==> src/rtl/data_ram_pkg.sv <==
// Shared types and address-map helpers for the memory-mapped data RAM / pin block.
// Region bases are functions so every user derives them from the same pin counts.
package data_ram_pkg;

  typedef enum logic [1:0] {REG_OUT, REG_LVL, REG_EDG, REG_MEM} region_t;

  function automatic int unsigned lvl_base(int unsigned n_out);
    return n_out;
  endfunction

  function automatic int unsigned edg_base(int unsigned n_out, int unsigned n_in);
    return n_out + n_in;
  endfunction

  function automatic int unsigned mem_base(int unsigned n_out, int unsigned n_in);
    return n_out + 2 * n_in;
  endfunction

  function automatic region_t decode_region(int unsigned address, int unsigned n_out,
                                            int unsigned n_in);
    if (address < lvl_base(n_out)) return REG_OUT;
    if (address < edg_base(n_out, n_in)) return REG_LVL;
    if (address < mem_base(n_out, n_in)) return REG_EDG;
    return REG_MEM;
  endfunction

endpackage

==> src/rtl/data_ram_mmio_if.sv <==
// ICU-side data bus of the data RAM: strobes, address and both data directions.
interface data_ram_mmio_if #(
  parameter int unsigned WORD     = 1,
  parameter int unsigned SIZE_LOG = 8
);
  logic                write;
  logic                read;
  logic [SIZE_LOG-1:0] address;
  logic [WORD-1:0]     data_in;
  logic [WORD-1:0]     data_out;

  modport master (output write, read, address, data_in, input data_out);
  modport slave  (input write, read, address, data_in, output data_out);
endinterface

==> src/rtl/input_sync_edge.sv <==
// One input pin: synchroniser chain, edge-detect flop and sticky rising-edge flag.
module input_sync_edge #(
  parameter int unsigned SYNC_STAGES = 2
) (
  input  logic clk,
  input  logic reset,
  input  logic pin,
  input  logic clear,
  output logic level,
  output logic flag
);
  logic [SYNC_STAGES-1:0] sync_q;
  logic                   prev_q;
  logic                   flag_q, flag_d;
  logic                   rise;

  assign rise   = sync_q[SYNC_STAGES-1] & ~prev_q;
  // A new edge beats a same-cycle clear so no event is lost.
  assign flag_d = rise | (flag_q & ~clear);

  always_ff @(posedge clk or posedge reset) begin
    if (reset) begin
      sync_q <= '0;
      prev_q <= 1'b0;
      flag_q <= 1'b0;
    end else begin
      sync_q <= {sync_q[SYNC_STAGES-2:0], pin};
      prev_q <= sync_q[SYNC_STAGES-1];
      flag_q <= flag_d;
    end
  end

  assign level = sync_q[SYNC_STAGES-1];
  assign flag  = flag_q;
endmodule

==> src/rtl/data_ram_mmio.sv <==
// Data RAM with output pins, synchronised input levels and edge flags in one address space.
// Reads are registered (1-cycle latency); a simultaneous write wins and data_out holds.
module data_ram_mmio
  import data_ram_pkg::*;
#(
  parameter int unsigned WORD        = 1,
  parameter int unsigned SIZE_LOG    = 8,
  parameter int unsigned OUTPUT      = 5,
  parameter int unsigned INPUT       = 5,
  parameter int unsigned SYNC_STAGES = 2
) (
  input  logic                    clk,
  input  logic                    reset,
  data_ram_mmio_if.slave          bus,
  input  logic [INPUT-1:0]        input_pins,
  output logic [OUTPUT-1:0]       output_pins
);
  localparam int unsigned SIZE     = 2 ** SIZE_LOG;
  localparam int unsigned LVL_BASE = lvl_base(OUTPUT);
  localparam int unsigned EDG_BASE = edg_base(OUTPUT, INPUT);

  if (SIZE < OUTPUT + 2 * INPUT) begin : g_size_check
    $error("data_ram_mmio: SIZE too small for OUTPUT + 2*INPUT");
  end
  if (SYNC_STAGES < 2) begin : g_sync_check
    $error("data_ram_mmio: SYNC_STAGES must be >= 2");
  end

  logic            read_en;
  region_t         region;
  logic [WORD-1:0] rdata;
  logic [WORD-1:0] data_out_d, data_out_q;
  logic [OUTPUT-1:0] out_d, out_q;
  logic [INPUT-1:0]  level, flag, flag_clr;
  logic [WORD-1:0]   mem [SIZE];

  assign read_en = bus.read & ~bus.write;
  assign region  = decode_region(32'(bus.address), OUTPUT, INPUT);

  for (genvar i = 0; i < INPUT; i++) begin : g_pin
    // Cleared by a plain read (clear-on-read) or by writing a 1.
    assign flag_clr[i] = (bus.address == SIZE_LOG'(EDG_BASE + i)) &&
                         (read_en || (bus.write && bus.data_in[0]));

    input_sync_edge #(
      .SYNC_STAGES (SYNC_STAGES)
    ) u_sync (
      .clk   (clk),
      .reset (reset),
      .pin   (input_pins[i]),
      .clear (flag_clr[i]),
      .level (level[i]),
      .flag  (flag[i])
    );
  end

  always_comb begin
    out_d = out_q;
    if (bus.write) begin
      for (int unsigned i = 0; i < OUTPUT; i++) begin
        if (bus.address == SIZE_LOG'(i)) out_d[i] = bus.data_in[0];
      end
    end
  end

  always_comb begin
    rdata = '0;
    unique case (region)
      REG_OUT: begin
        for (int unsigned i = 0; i < OUTPUT; i++) begin
          if (bus.address == SIZE_LOG'(i)) rdata[0] = out_q[i];
        end
      end
      REG_LVL: begin
        for (int unsigned i = 0; i < INPUT; i++) begin
          if (bus.address == SIZE_LOG'(LVL_BASE + i)) rdata[0] = level[i];
        end
      end
      REG_EDG: begin
        for (int unsigned i = 0; i < INPUT; i++) begin
          if (bus.address == SIZE_LOG'(EDG_BASE + i)) rdata[0] = flag[i];
        end
      end
      REG_MEM: rdata = mem[bus.address];
    endcase
  end

  assign data_out_d = read_en ? rdata : data_out_q;

  always_ff @(posedge clk or posedge reset) begin
    if (reset) begin
      data_out_q <= '0;
      out_q      <= '0;
    end else begin
      data_out_q <= data_out_d;
      out_q      <= out_d;
    end
  end

  // No reset: contents survive a reset pulse.
  always_ff @(posedge clk) begin
    if (bus.write && region == REG_MEM) mem[bus.address] <= bus.data_in;
  end

  assign bus.data_out = data_out_q;
  assign output_pins  = out_q;
endmodule

==> src/flat_wrapper.sv <==
// flat-port wrapper written by rule: the top's interface ports become plain ports
module data_ram_mmio_flat import data_ram_pkg::*;
#(
  parameter int unsigned WORD        = 1,
  parameter int unsigned SIZE_LOG    = 8,
  parameter int unsigned OUTPUT      = 5,
  parameter int unsigned INPUT       = 5,
  parameter int unsigned SYNC_STAGES = 2
)
  (clk, reset, input_pins, output_pins, bus_write, bus_read, bus_address, bus_data_in, bus_data_out);
  data_ram_mmio_if #(.WORD(WORD), .SIZE_LOG(SIZE_LOG)) bus_i ();
  input  logic clk;
  input  logic reset;
  input  logic [INPUT-1:0] input_pins;
  output logic [OUTPUT-1:0] output_pins;
  input wire logic [$bits(bus_i.write)-1:0] bus_write;
  input wire logic [$bits(bus_i.read)-1:0] bus_read;
  input wire logic [$bits(bus_i.address)-1:0] bus_address;
  input wire logic [$bits(bus_i.data_in)-1:0] bus_data_in;
  output wire logic [$bits(bus_i.data_out)-1:0] bus_data_out;
  assign bus_i.write = bus_write;
  assign bus_i.read = bus_read;
  assign bus_i.address = bus_address;
  assign bus_i.data_in = bus_data_in;
  assign bus_data_out = bus_i.data_out;
  data_ram_mmio #(.WORD(WORD), .SIZE_LOG(SIZE_LOG), .OUTPUT(OUTPUT), .INPUT(INPUT), .SYNC_STAGES(SYNC_STAGES)) u_core (.clk(clk), .reset(reset), .bus(bus_i), .input_pins(input_pins), .output_pins(output_pins));
endmodule
==> config.mk <==
export PLATFORM = ihp-sg13g2
export DESIGN_NAME = data_ram_mmio_flat
export DESIGN_NICKNAME = d
export VERILOG_FILES = /design/src/rtl/data_ram_pkg.sv /design/src/rtl/data_ram_mmio_if.sv /design/src/rtl/input_sync_edge.sv /design/src/rtl/data_ram_mmio.sv /design/src/flat_wrapper.sv
export SDC_FILE = /design/constraint.sdc
export NUM_CORES = 1
export LEC_CHECK = 0
export ABC_CLOCK_PERIOD_IN_PS = 2500
export BUFFER_PORTS_ARGS = -buffer_cell sg13g2_buf_2
export CAP_MARGIN = 20
export CELL_PAD_IN_SITES_DETAIL_PLACEMENT = 0
export CELL_PAD_IN_SITES_GLOBAL_PLACEMENT = 1
export CORE_ASPECT_RATIO = 1.5
export CORE_UTILIZATION = 40
export DETAILED_ROUTE_END_ITERATION = 6
export PLACE_DENSITY_LB_ADDON = 0.1
export SYNTH_ARGS = -nofsm -noshare
export SYNTH_HDL_FRONTEND = slang
export SYNTH_SLANG_ARGS = --single-unit
==> constraint.sdc <==
create_clock -name clk -period 2.5 [get_ports clk]
set_input_delay 0.5 -clock clk [delete_from_list [all_inputs] [get_ports clk]]
set_output_delay 0.5 -clock clk [all_outputs]
set_load 0.01 [all_outputs]
==> results of run 1 <==
## worst max path at each step
stage                     endpoint  slack [ps]
6_report       u_core.bus.data_out         600
2_1_floorplan  u_core.bus.data_out         950
5_1_grt        u_core.bus.data_out         490
3_5_place_dp   u_core.bus.data_out         290
3_3_place_gp   u_core.bus.data_out         280
4_1_cts        u_core.bus.data_out         600
## state kept, by name, indices dropped and copies added (netlist names)
signal                      flops
u_core.mem                    241
u_core.g_pin.u_sync.sync_q     10
u_core.g_pin.u_sync.prev_q      5
u_core.bus.data_out             1
u_core.output_pins              5
u_core.g_pin.u_sync.flag        5
## per-stage QoR
step | instances | hold WS, ps | total power, W | instance area (sq um)
2_1_floorplan | 1397 | 184 | 0.00659 | 27000
3_3_place_gp | 1454 | 184 | 0.00674 | 26900
3_5_place_dp | 1454 | 184 | 0.00674 | 26900
4_1_cts | 1504 | 188 | 0.0110 | 29100
5_1_grt | 1504 | 189 | 0.0113 | 29100
6_report | 1504 | 188 | 0.0110 | 29100
## per-layer routing
| metal | global-route usage, % | routed length, um |
|---|---|---|
| Metal4 | 0.0583 | 1180 |
| Metal2 | 22.4 | 29500 |
| Metal5 | 0 | 0 |
| Metal3 | 13.2 | 22700 |
## critical path: stages
cell and delay (ps):
buf_2 120, buf_4 140, buf_1 150, nand3b_1 310, o21ai_1 250, nor4_2 100
nor4_2 280, nor4_2 110, a22oi_1 80
## synthesized netlist by cell type, drive strengths merged, types with 2 or more instances
library cell	number	area (sq um)
nand3b	7	88.9
buf	106	1470
dfrbpq	267	13100
mux4	49	1870
nor2	248	1810
o21ai	30	272
nor4	4	87.1
nor3	10	112
and3	3	38.1
nand4	3	32.7
and2	14	127
mux2	268	4870
a221oi	4	58.1
nand3	19	172
a22oi	16	174
and4	3	45.4
nand2b	13	118
inv	19	109
nor2b	14	131
nand2	46	435
a21oi	10	96.2
a21o	2	25.4
## area by class of cell
class | count | area, sq um | share of cell area (%)
flip-flops and latches | 267 | 13100 | 44.9
multi-input cells | 764 | 10600 | 36.3
clock buffers | 50 | 2270 | 7.78
tie cells | 241 | 1750 | 6.00
repair buffers | 163 | 1360 | 4.68
inverters | 19 | 109 | 0.374
## cell families after synthesis
family / count (synthesis)
buffers and inverters: 125
flip-flops: 267
multiplexers: 317
AO/OA/AOI/OAI: 62
other: 1
AND/OR/NAND/NOR: 385
## power breakdown
group / total (W) / internal [W] / switching [W]
logic: 0.000582 / 0.000277 / 0.000304
clock network: 0.00429 / 0.00291 / 0.00139
registers: 0.00611 / 0.00604 / 0.0000743
==> run metrics, run 1 <==
status finished clean; Worst Path Max Fanout 7; post-synthesis mux area share 26.7%; routed len/inst 35.4 um; max-fanout violation count 0; hold buffer count at CTS 0; initial antenna violation count 0; drt total wl 53.3 mm; sequential share of the synthesized area 51.8%; total track usage 8.67%; R2R depth 7; Critical R2R Launch u_core.output_pins[3]; final setup vio count 0; TritonCTS clock tree built; final worst-path cycle share 76.1%; # IOs 24; largest net degree at the start of global routing 9; # diodes 0; slew at the pin with the worst max-slew slack 462 ps; die height 343 um; Die W 240 um; R2R setup slack 1210 ps; commonest non-fill, non-tap cells in the layout 267 x dfrbpq_1, 266 x mux2_1, 244 x nor2_1, 241 x tiehi, 107 x buf_1; largest buffer count on any clock path 3; Die Footprint 82300 sq um; Tap Cells 0; clock sinks 267; clk slew on worst S/H paths 30 ps; H-tree depth 3; hold path cells 0; Clock Root Buffer buf_16; GPL Wtd Cong 0.442; cell row count 81; number of iterations in the first detailed-routing pass 5; Cells after Synth 1157; Yosys warning count 2; share of cells above drive strength 1 10.2%; Layout area overhead 15.5%; vias in the first global route 9670; max cap viols 0; VDD IR max 0.00527 V; via count 8952; CP Launch Type primary input; main combinational cell family by area after synthesis multiplexers; Clock Skews 5.90 ps; core area 62600 sq um; post-synthesis simple-gate area fraction 12.7%; Crit. End Element flop; final setup margin 598 ps; # fillers 3548; hold_sp u_core.g_pin[1].u_sync.sync_q[0]; syn_area_per_cell 21.8 sq um; Detail Placement HPWL 39.9 mm; most common cell after layout, fill and taps aside dfrbpq_1; postcts setup bufs 0; Main synth FF type dfrbpq_1; crit path launch bus_address[2]; CTS Buf Count 43; WP data arrival 2040 ps; DP Worst Slack 291 ps; worst skew pair latency 270 ps; Mapped Area 25200 sq um; compound-gate portion of the synthesized area 2.48%; hold path endpoint u_core.g_pin[1].u_sync.sync_q[1]; first-pass GRT wire length 78.3 mm; cts repair resizes 0; RSZ-0062 raised after global routing no; capturing point of the worst reg2reg path u_core.bus.data_out; LEAKAGE 2260 nW; XOR/XNOR share of the synthesized area 0%; CP required 2640 ps; slew margin rel. 81.6%; Netlist cell types 36; via/cell ratio 5.95; Core Util, Final 46.5%; GR Overflow Total 0; flops & latches, synth 267; Initial Util 40.3%; Slew Viols, Final 0; Final Hold Viols 0; maximum clock frequency 526 MHz; Antenna Nets Post-Route 0; CP Class primary input to flop; DRT iter0 DRCs 474; minimum clock period 1900 ps; Nets 1517; Worst Hold Class flop to flop; PwrDens 377 nW/um^2; DRC viols 0; Final TNS setup 0 ps; Buffers on Ports 23
(Power assumes the default switching activity.)
==> run 2: changes to the inputs <==
ABC_CLOCK_PERIOD_IN_PS = 1780   (was 2500)
clock period = 1.78 ns   (was 2.5 ns; I/O delays follow)
==> run 2 against run 1 <==
Effect of this change:
- register-to-register slack got worse by 760 ps
- clock-buffer cell count unchanged
- utilization increased by 1.7 points
- combinational power increased by 55%
- die area unchanged
- largest cell class unchanged
- non-clock buffer count increased by 60
- via count increased by 2.9%
==> run metrics, run 2 (synthesis results as in run 1) <==
R2R depth 7; DRT iter0 DRCs 464; worst skew pair latency 270 ps; max-fanout violation count 0; Worst Path Max Fanout 7; Clock Root Buffer buf_16; via/cell ratio 5.89; RSZ-0062 raised after global routing no; Crit path top cell by count a22oi_1; CP Launch Type primary input; Buffers on Ports 23; Slew Viols, Final 0; largest buffer count on any clock path 3; final worst-path cycle share 94.0%; R2R setup slack 450 ps; routed len/inst 34.2 um; cts repair resizes 0; slowest CP cell a22oi_1; CTS Buf Count 43; max cap viols 0; hold path endpoint u_core.g_pin[4].u_sync.sync_q[0]; Initial Util 40.3%; GR Overflow Total 0; Largest Register u_core.mem; die height 343 um; cell row count 81; DRC viols 0; Nets 1577; LEAKAGE 2220 nW; VDD IR max 0.0111 V; most common cell after layout, fill and taps aside dfrbpq_1; Crit. End Element flop; first-pass GRT wire length 79.2 mm; # diodes 0; CP required 1930 ps; initial antenna violation count 0; # IOs 24; crit-path max cell delay 230 ps; Final Hold Viols 0; Final Power 0.0155 W; Worst Hold Class primary input to flop; Die W 240 um; GPL Wtd Cong 0.444; clk slew on worst S/H paths 30 ps; biggest regs u_core.mem x241, u_core.g_pin.u_sync.sync_q x10; clock sinks 267; via count 9210; largest net degree at the start of global routing 9; maximum clock frequency 598 MHz; slew at the pin with the worst max-slew slack 451 ps; Largest register FFs 241; Critical R2R Launch u_core.output_pins[1]; Layout area overhead 19.7%; vias in the first global route 10032; Die Footprint 82300 sq um; hold_sp input_pins[4]; WP data arrival 1820 ps; minimum clock period 1670 ps; CP Cell Sequence buf_2 > buf_8 > buf_4 > buf_1 > nor2_1 > nand3_1 > a21o_1 > nand4_1 > a22oi_1 > and3_1 > a22oi_1; hold path cells 1; drt total wl 53.5 mm; total track usage 8.76%; share of cells above drive strength 1 13.3%; PwrDens 515 nW/um^2; slew margin rel. 82.0%; status finished clean; TritonCTS clock tree built; Clock Skews 5.16 ps; number of iterations in the first detailed-routing pass 4; final setup vio count 0; core area 62600 sq um; Tap Cells 0; H-tree depth 3; Core Util, Final 48.2%; commonest non-fill, non-tap cells in the layout 267 x dfrbpq_1, 266 x mux2_1, 244 x nor2_1, 241 x tiehi, 112 x buf_1; hold buffer count at CTS 0; capturing point of the worst reg2reg path u_core.bus.data_out; postcts setup bufs 0; Antenna Nets Post-Route 0; CP Class primary input to flop; Detail Placement HPWL 40.9 mm
## run 2: worst max path at each step
stage	cells after the start	to	slack [ps]	startpoint
detailed placement	11	u_core.bus.data_out	-170	bus_address[0]
floorplan	9	u_core.bus.data_out	370	bus_address[0]
CTS	11	u_core.bus.data_out	140	bus_address[0]
global placement	11	u_core.bus.data_out	-180	bus_address[0]
global route	11	u_core.bus.data_out	60	bus_address[0]
finish	11	u_core.bus.data_out	110	bus_address[0]
## run 2: cell type report
| type | count | area (sq um) |
|---|---|---|
| clock buffers | 50 | 2270 |
| repair buffers | 223 | 2420 |
| tie cells | 241 | 1750 |
| fillers | 3485 | 32400 |
| flip-flops and latches | 267 | 13100 |
| inverters | 19 | 109 |
| multi-input cells | 764 | 10600 |
## run 2: metrics by stage
step | std cells | setup slack (ps) | hold WS, ps | TNS [ps] | instance area (sq um)
CTS | 1564 | 142 | 126 | 0 | 30200
global route | 1564 | 59.9 | 120 | 0 | 30200
floorplan | 1397 | 372 | 184 | 0 | 27000
detailed placement | 1514 | -171 | 184 | -470 | 27900
finish | 1564 | 107 | 169 | 0 | 30200
global placement | 1514 | -177 | 184 | -530 | 27900
## run 2: power by group
group / internal [W] / switching (W) / total (W)
combinational: 0.000453 / 0.000450 / 0.000903
sequential: 0.00848 / 0.0000969 / 0.00857
clock: 0.00408 / 0.00198 / 0.00606
## run 2: routing by layer
metal	wire [um]	vias to the layer above	part of all wire [%]	global-route usage, %
Metal5	0	-	0	0
Metal1	-	4846	-	-
Metal2	29600	4215	55	22.8
Metal3	22700	149	42	13.2
Metal4	1200	0	2.2	0.00530
## run 2: worst max-delay path: cells and delay by family
family          cells  cell delay [ps]
buf+inv             4              570
compound gates      3              390
simple gates        4              490
==> run 3: changes to the inputs <==
SYNTH_HIERARCHICAL = 1   (was unset)
==> run 3 against run 2 <==
Effect of this change:
- sequential share of layout area increased by 0.14 points
- highest routed layer is now Metal5
- area after synthesis decreased by 1.4%
- non-clock buffer count increased by 14
- fmax increased by 4.4%
- cell count increased by 1.7%
- sequential power about the same
- global-route usage increased by 0.30 points
- sequential cell count unchanged
- clock-buffer cell count unchanged
- worst setup slack improved by 70 ps
- largest power group unchanged
- critical path depth decreased by 1
==> run metrics, run 3 <==
status finished clean; # diodes 0; Yosys warning count 10; clk slew on worst S/H paths 30 ps; cell row count 80; final worst-path cycle share 90.0%; WP data arrival 1770 ps; Synth area leader dfrbpq_1; most instantiated cells after synthesis 267 x dfrbpq_1, 265 x mux2_1, 208 x nor2_1; syn_area_per_cell 21.2 sq um; sequential share of the synthesized area 52.6%; Buffers on Ports 23; Mapped Area 24900 sq um; final setup margin 177 ps; number of iterations in the first detailed-routing pass 4; slowest CP cell a221oi_1; CTS Buf Count 43; clock sinks 267; # fillers 3434; Cells after Synth 1171; Main synth FF type dfrbpq_1; R2R depth 7; # IOs 24; crit path launch bus_address[1]; Tap Cells 0; Critical Path End u_core/bus.data_out; flops & latches, synth 267; Crit path top cell by count nand4_1; Final Power 0.0155 W; Largest Register u_core/mem; Clock Skews 14.2 ps; VDD IR max 0.0100 V; via count 9546; share of cells above drive strength 1 10.8%; Initial Util 40.5%; DP Worst Slack -109 ps; Layout area overhead 21.0%; die height 340 um; maximum clock frequency 624 MHz; most common cell after layout, fill and taps aside dfrbpq_1; Largest register FFs 241; routed len/inst 34.8 um; CP Buf/Inv Count 3; first-pass GRT wire length 80.9 mm; DRT iter0 DRCs 490; GPL Wtd Cong 0.459; crit-path max cell delay 240 ps; Final Hold Viols 0; DRC viols 0; CP Class primary input to flop; postcts setup bufs 0; total track usage 9.06%; biggest regs u_core/mem x241, u_core/g_pin.u_sync/sync_q x10; H-tree depth 3; largest net degree at the start of global routing 9; max cap viols 0; Netlist cell types 36; LEAKAGE 2130 nW; commonest non-fill, non-tap cells in the layout 267 x dfrbpq_1, 265 x mux2_1, 241 x tiehi, 208 x nor2_1, 133 x buf_1; count leader, synth dfrbpq_1; Worst Path Max Fanout 8; Clock Root Buffer buf_16; CP required 1950 ps; vias in the first global route 10128; Crit path depth 10; share of the synthesized area in the top cell type 52.6%; Final TNS setup 0 ps; Nets 1603; RSZ-0062 raised after global routing no; Detail Placement HPWL 42.6 mm; R2R setup slack 430 ps; drt total wl 55.3 mm; slew at the pin with the worst max-slew slack 387 ps; Critical R2R Launch u_core/output_pins[3]; CP Launch Type primary input; slew margin rel. 84.6%; PwrDens 515 nW/um^2; initial antenna violation count 0; max-fanout violation count 0; Core Util, Final 49.0%; largest buffer count on any clock path 3; Worst Hold Slack 172 ps; Slew Viols, Final 0; TritonCTS clock tree built; Worst Hold Class primary input to flop; hold buffer count at CTS 0; worst skew pair latency 280 ps; core area 61400 sq um; via/cell ratio 6.00; minimum clock period 1600 ps; Antenna Nets Post-Route 0; Die W 239 um; Die Footprint 81200 sq um; capturing point of the worst reg2reg path u_core/bus.data_out; CP Cell Sequence buf_2 > buf_8 > buf_1 > and2_1 > nand3_1 > and4_1 > nand4_1 > a221oi_1 > nand4_1 > a21o_1; cts repair resizes 0; Crit. End Element flop; final setup vio count 0; GR Overflow Total 0; CP delay by family, top simple AND/OR/NAND/NOR gates; synth top area cells dfrbpq_1 53%, mux2_1 19%, mux4_1 7.0%, nor2_1 6.1%, nand2_1 1.9%
## run 3: power by group
group          internal, W  switching, W  total [W]
Combinational     0.000433      0.000455   0.000888
Sequential         0.00848      0.000106    0.00858
Clock              0.00408       0.00194    0.00603
Total               0.0130       0.00250     0.0155
## run 3: kinds of logic after synthesis
logic type | Yosys count | share of synthesized area (%)
AO/OA/AOI/OAI | 53 | 2.35
flip-flops | 267 | 52.6
AND/OR/NAND/NOR | 414 | 13.7
multiplexers | 311 | 26.4
other | 1 | 0.0292
buffers and inverters | 125 | 4.99
## run 3: layout make-up
| type | instances | area (sq um) | share of cell area (%) |
|---|---|---|---|
| inverter | 17 | 94.3 | 0.313 |
| sequential | 267 | 13100 | 43.5 |
| timing repair buffer | 237 | 2360 | 7.84 |
| tie | 241 | 1750 | 5.81 |
| clock buffer | 50 | 2270 | 7.53 |
| multi-input combinational | 778 | 10500 | 35.0 |
## run 3: how the worst min path moves through the flow
| stage | start | endpoint | slack, ps | cells past startpoint |
|---|---|---|---|---|
| CTS | input_pins[2] | u_core/g_pin[2].u_sync/sync_q[0] | 120 | 1 |
| global route | input_pins[2] | u_core/g_pin[2].u_sync/sync_q[0] | 110 | 1 |
| global placement | u_core/g_pin[0].u_sync/sync_q[0] | u_core/g_pin[0].u_sync/sync_q[1] | 180 | 0 |
| finish | input_pins[2] | u_core/g_pin[2].u_sync/sync_q[0] | 170 | 1 |
| detailed placement | u_core/g_pin[3].u_sync/sync_q[0] | u_core/g_pin[3].u_sync/sync_q[1] | 190 | 0 |
| floorplan | u_core/g_pin[0].u_sync/sync_q[0] | u_core/g_pin[0].u_sync/sync_q[1] | 180 | 0 |
## run 3: through the flow
| stage | std cells | cell area, sq um |
|---|---|---|
| 4_1_cts | 1590 | 30100 |
| 3_3_place_gp | 1540 | 27800 |
| 3_5_place_dp | 1540 | 27800 |
| 6_report | 1590 | 30100 |
| 5_1_grt | 1590 | 30100 |
| 2_1_floorplan | 1411 | 26600 |
## run 3: metal layers
layer	global-route usage (%)	routed length [um]
Metal2	24.0	31200
Metal5	0	41
Metal4	0.246	1420
Metal3	13.2	22600
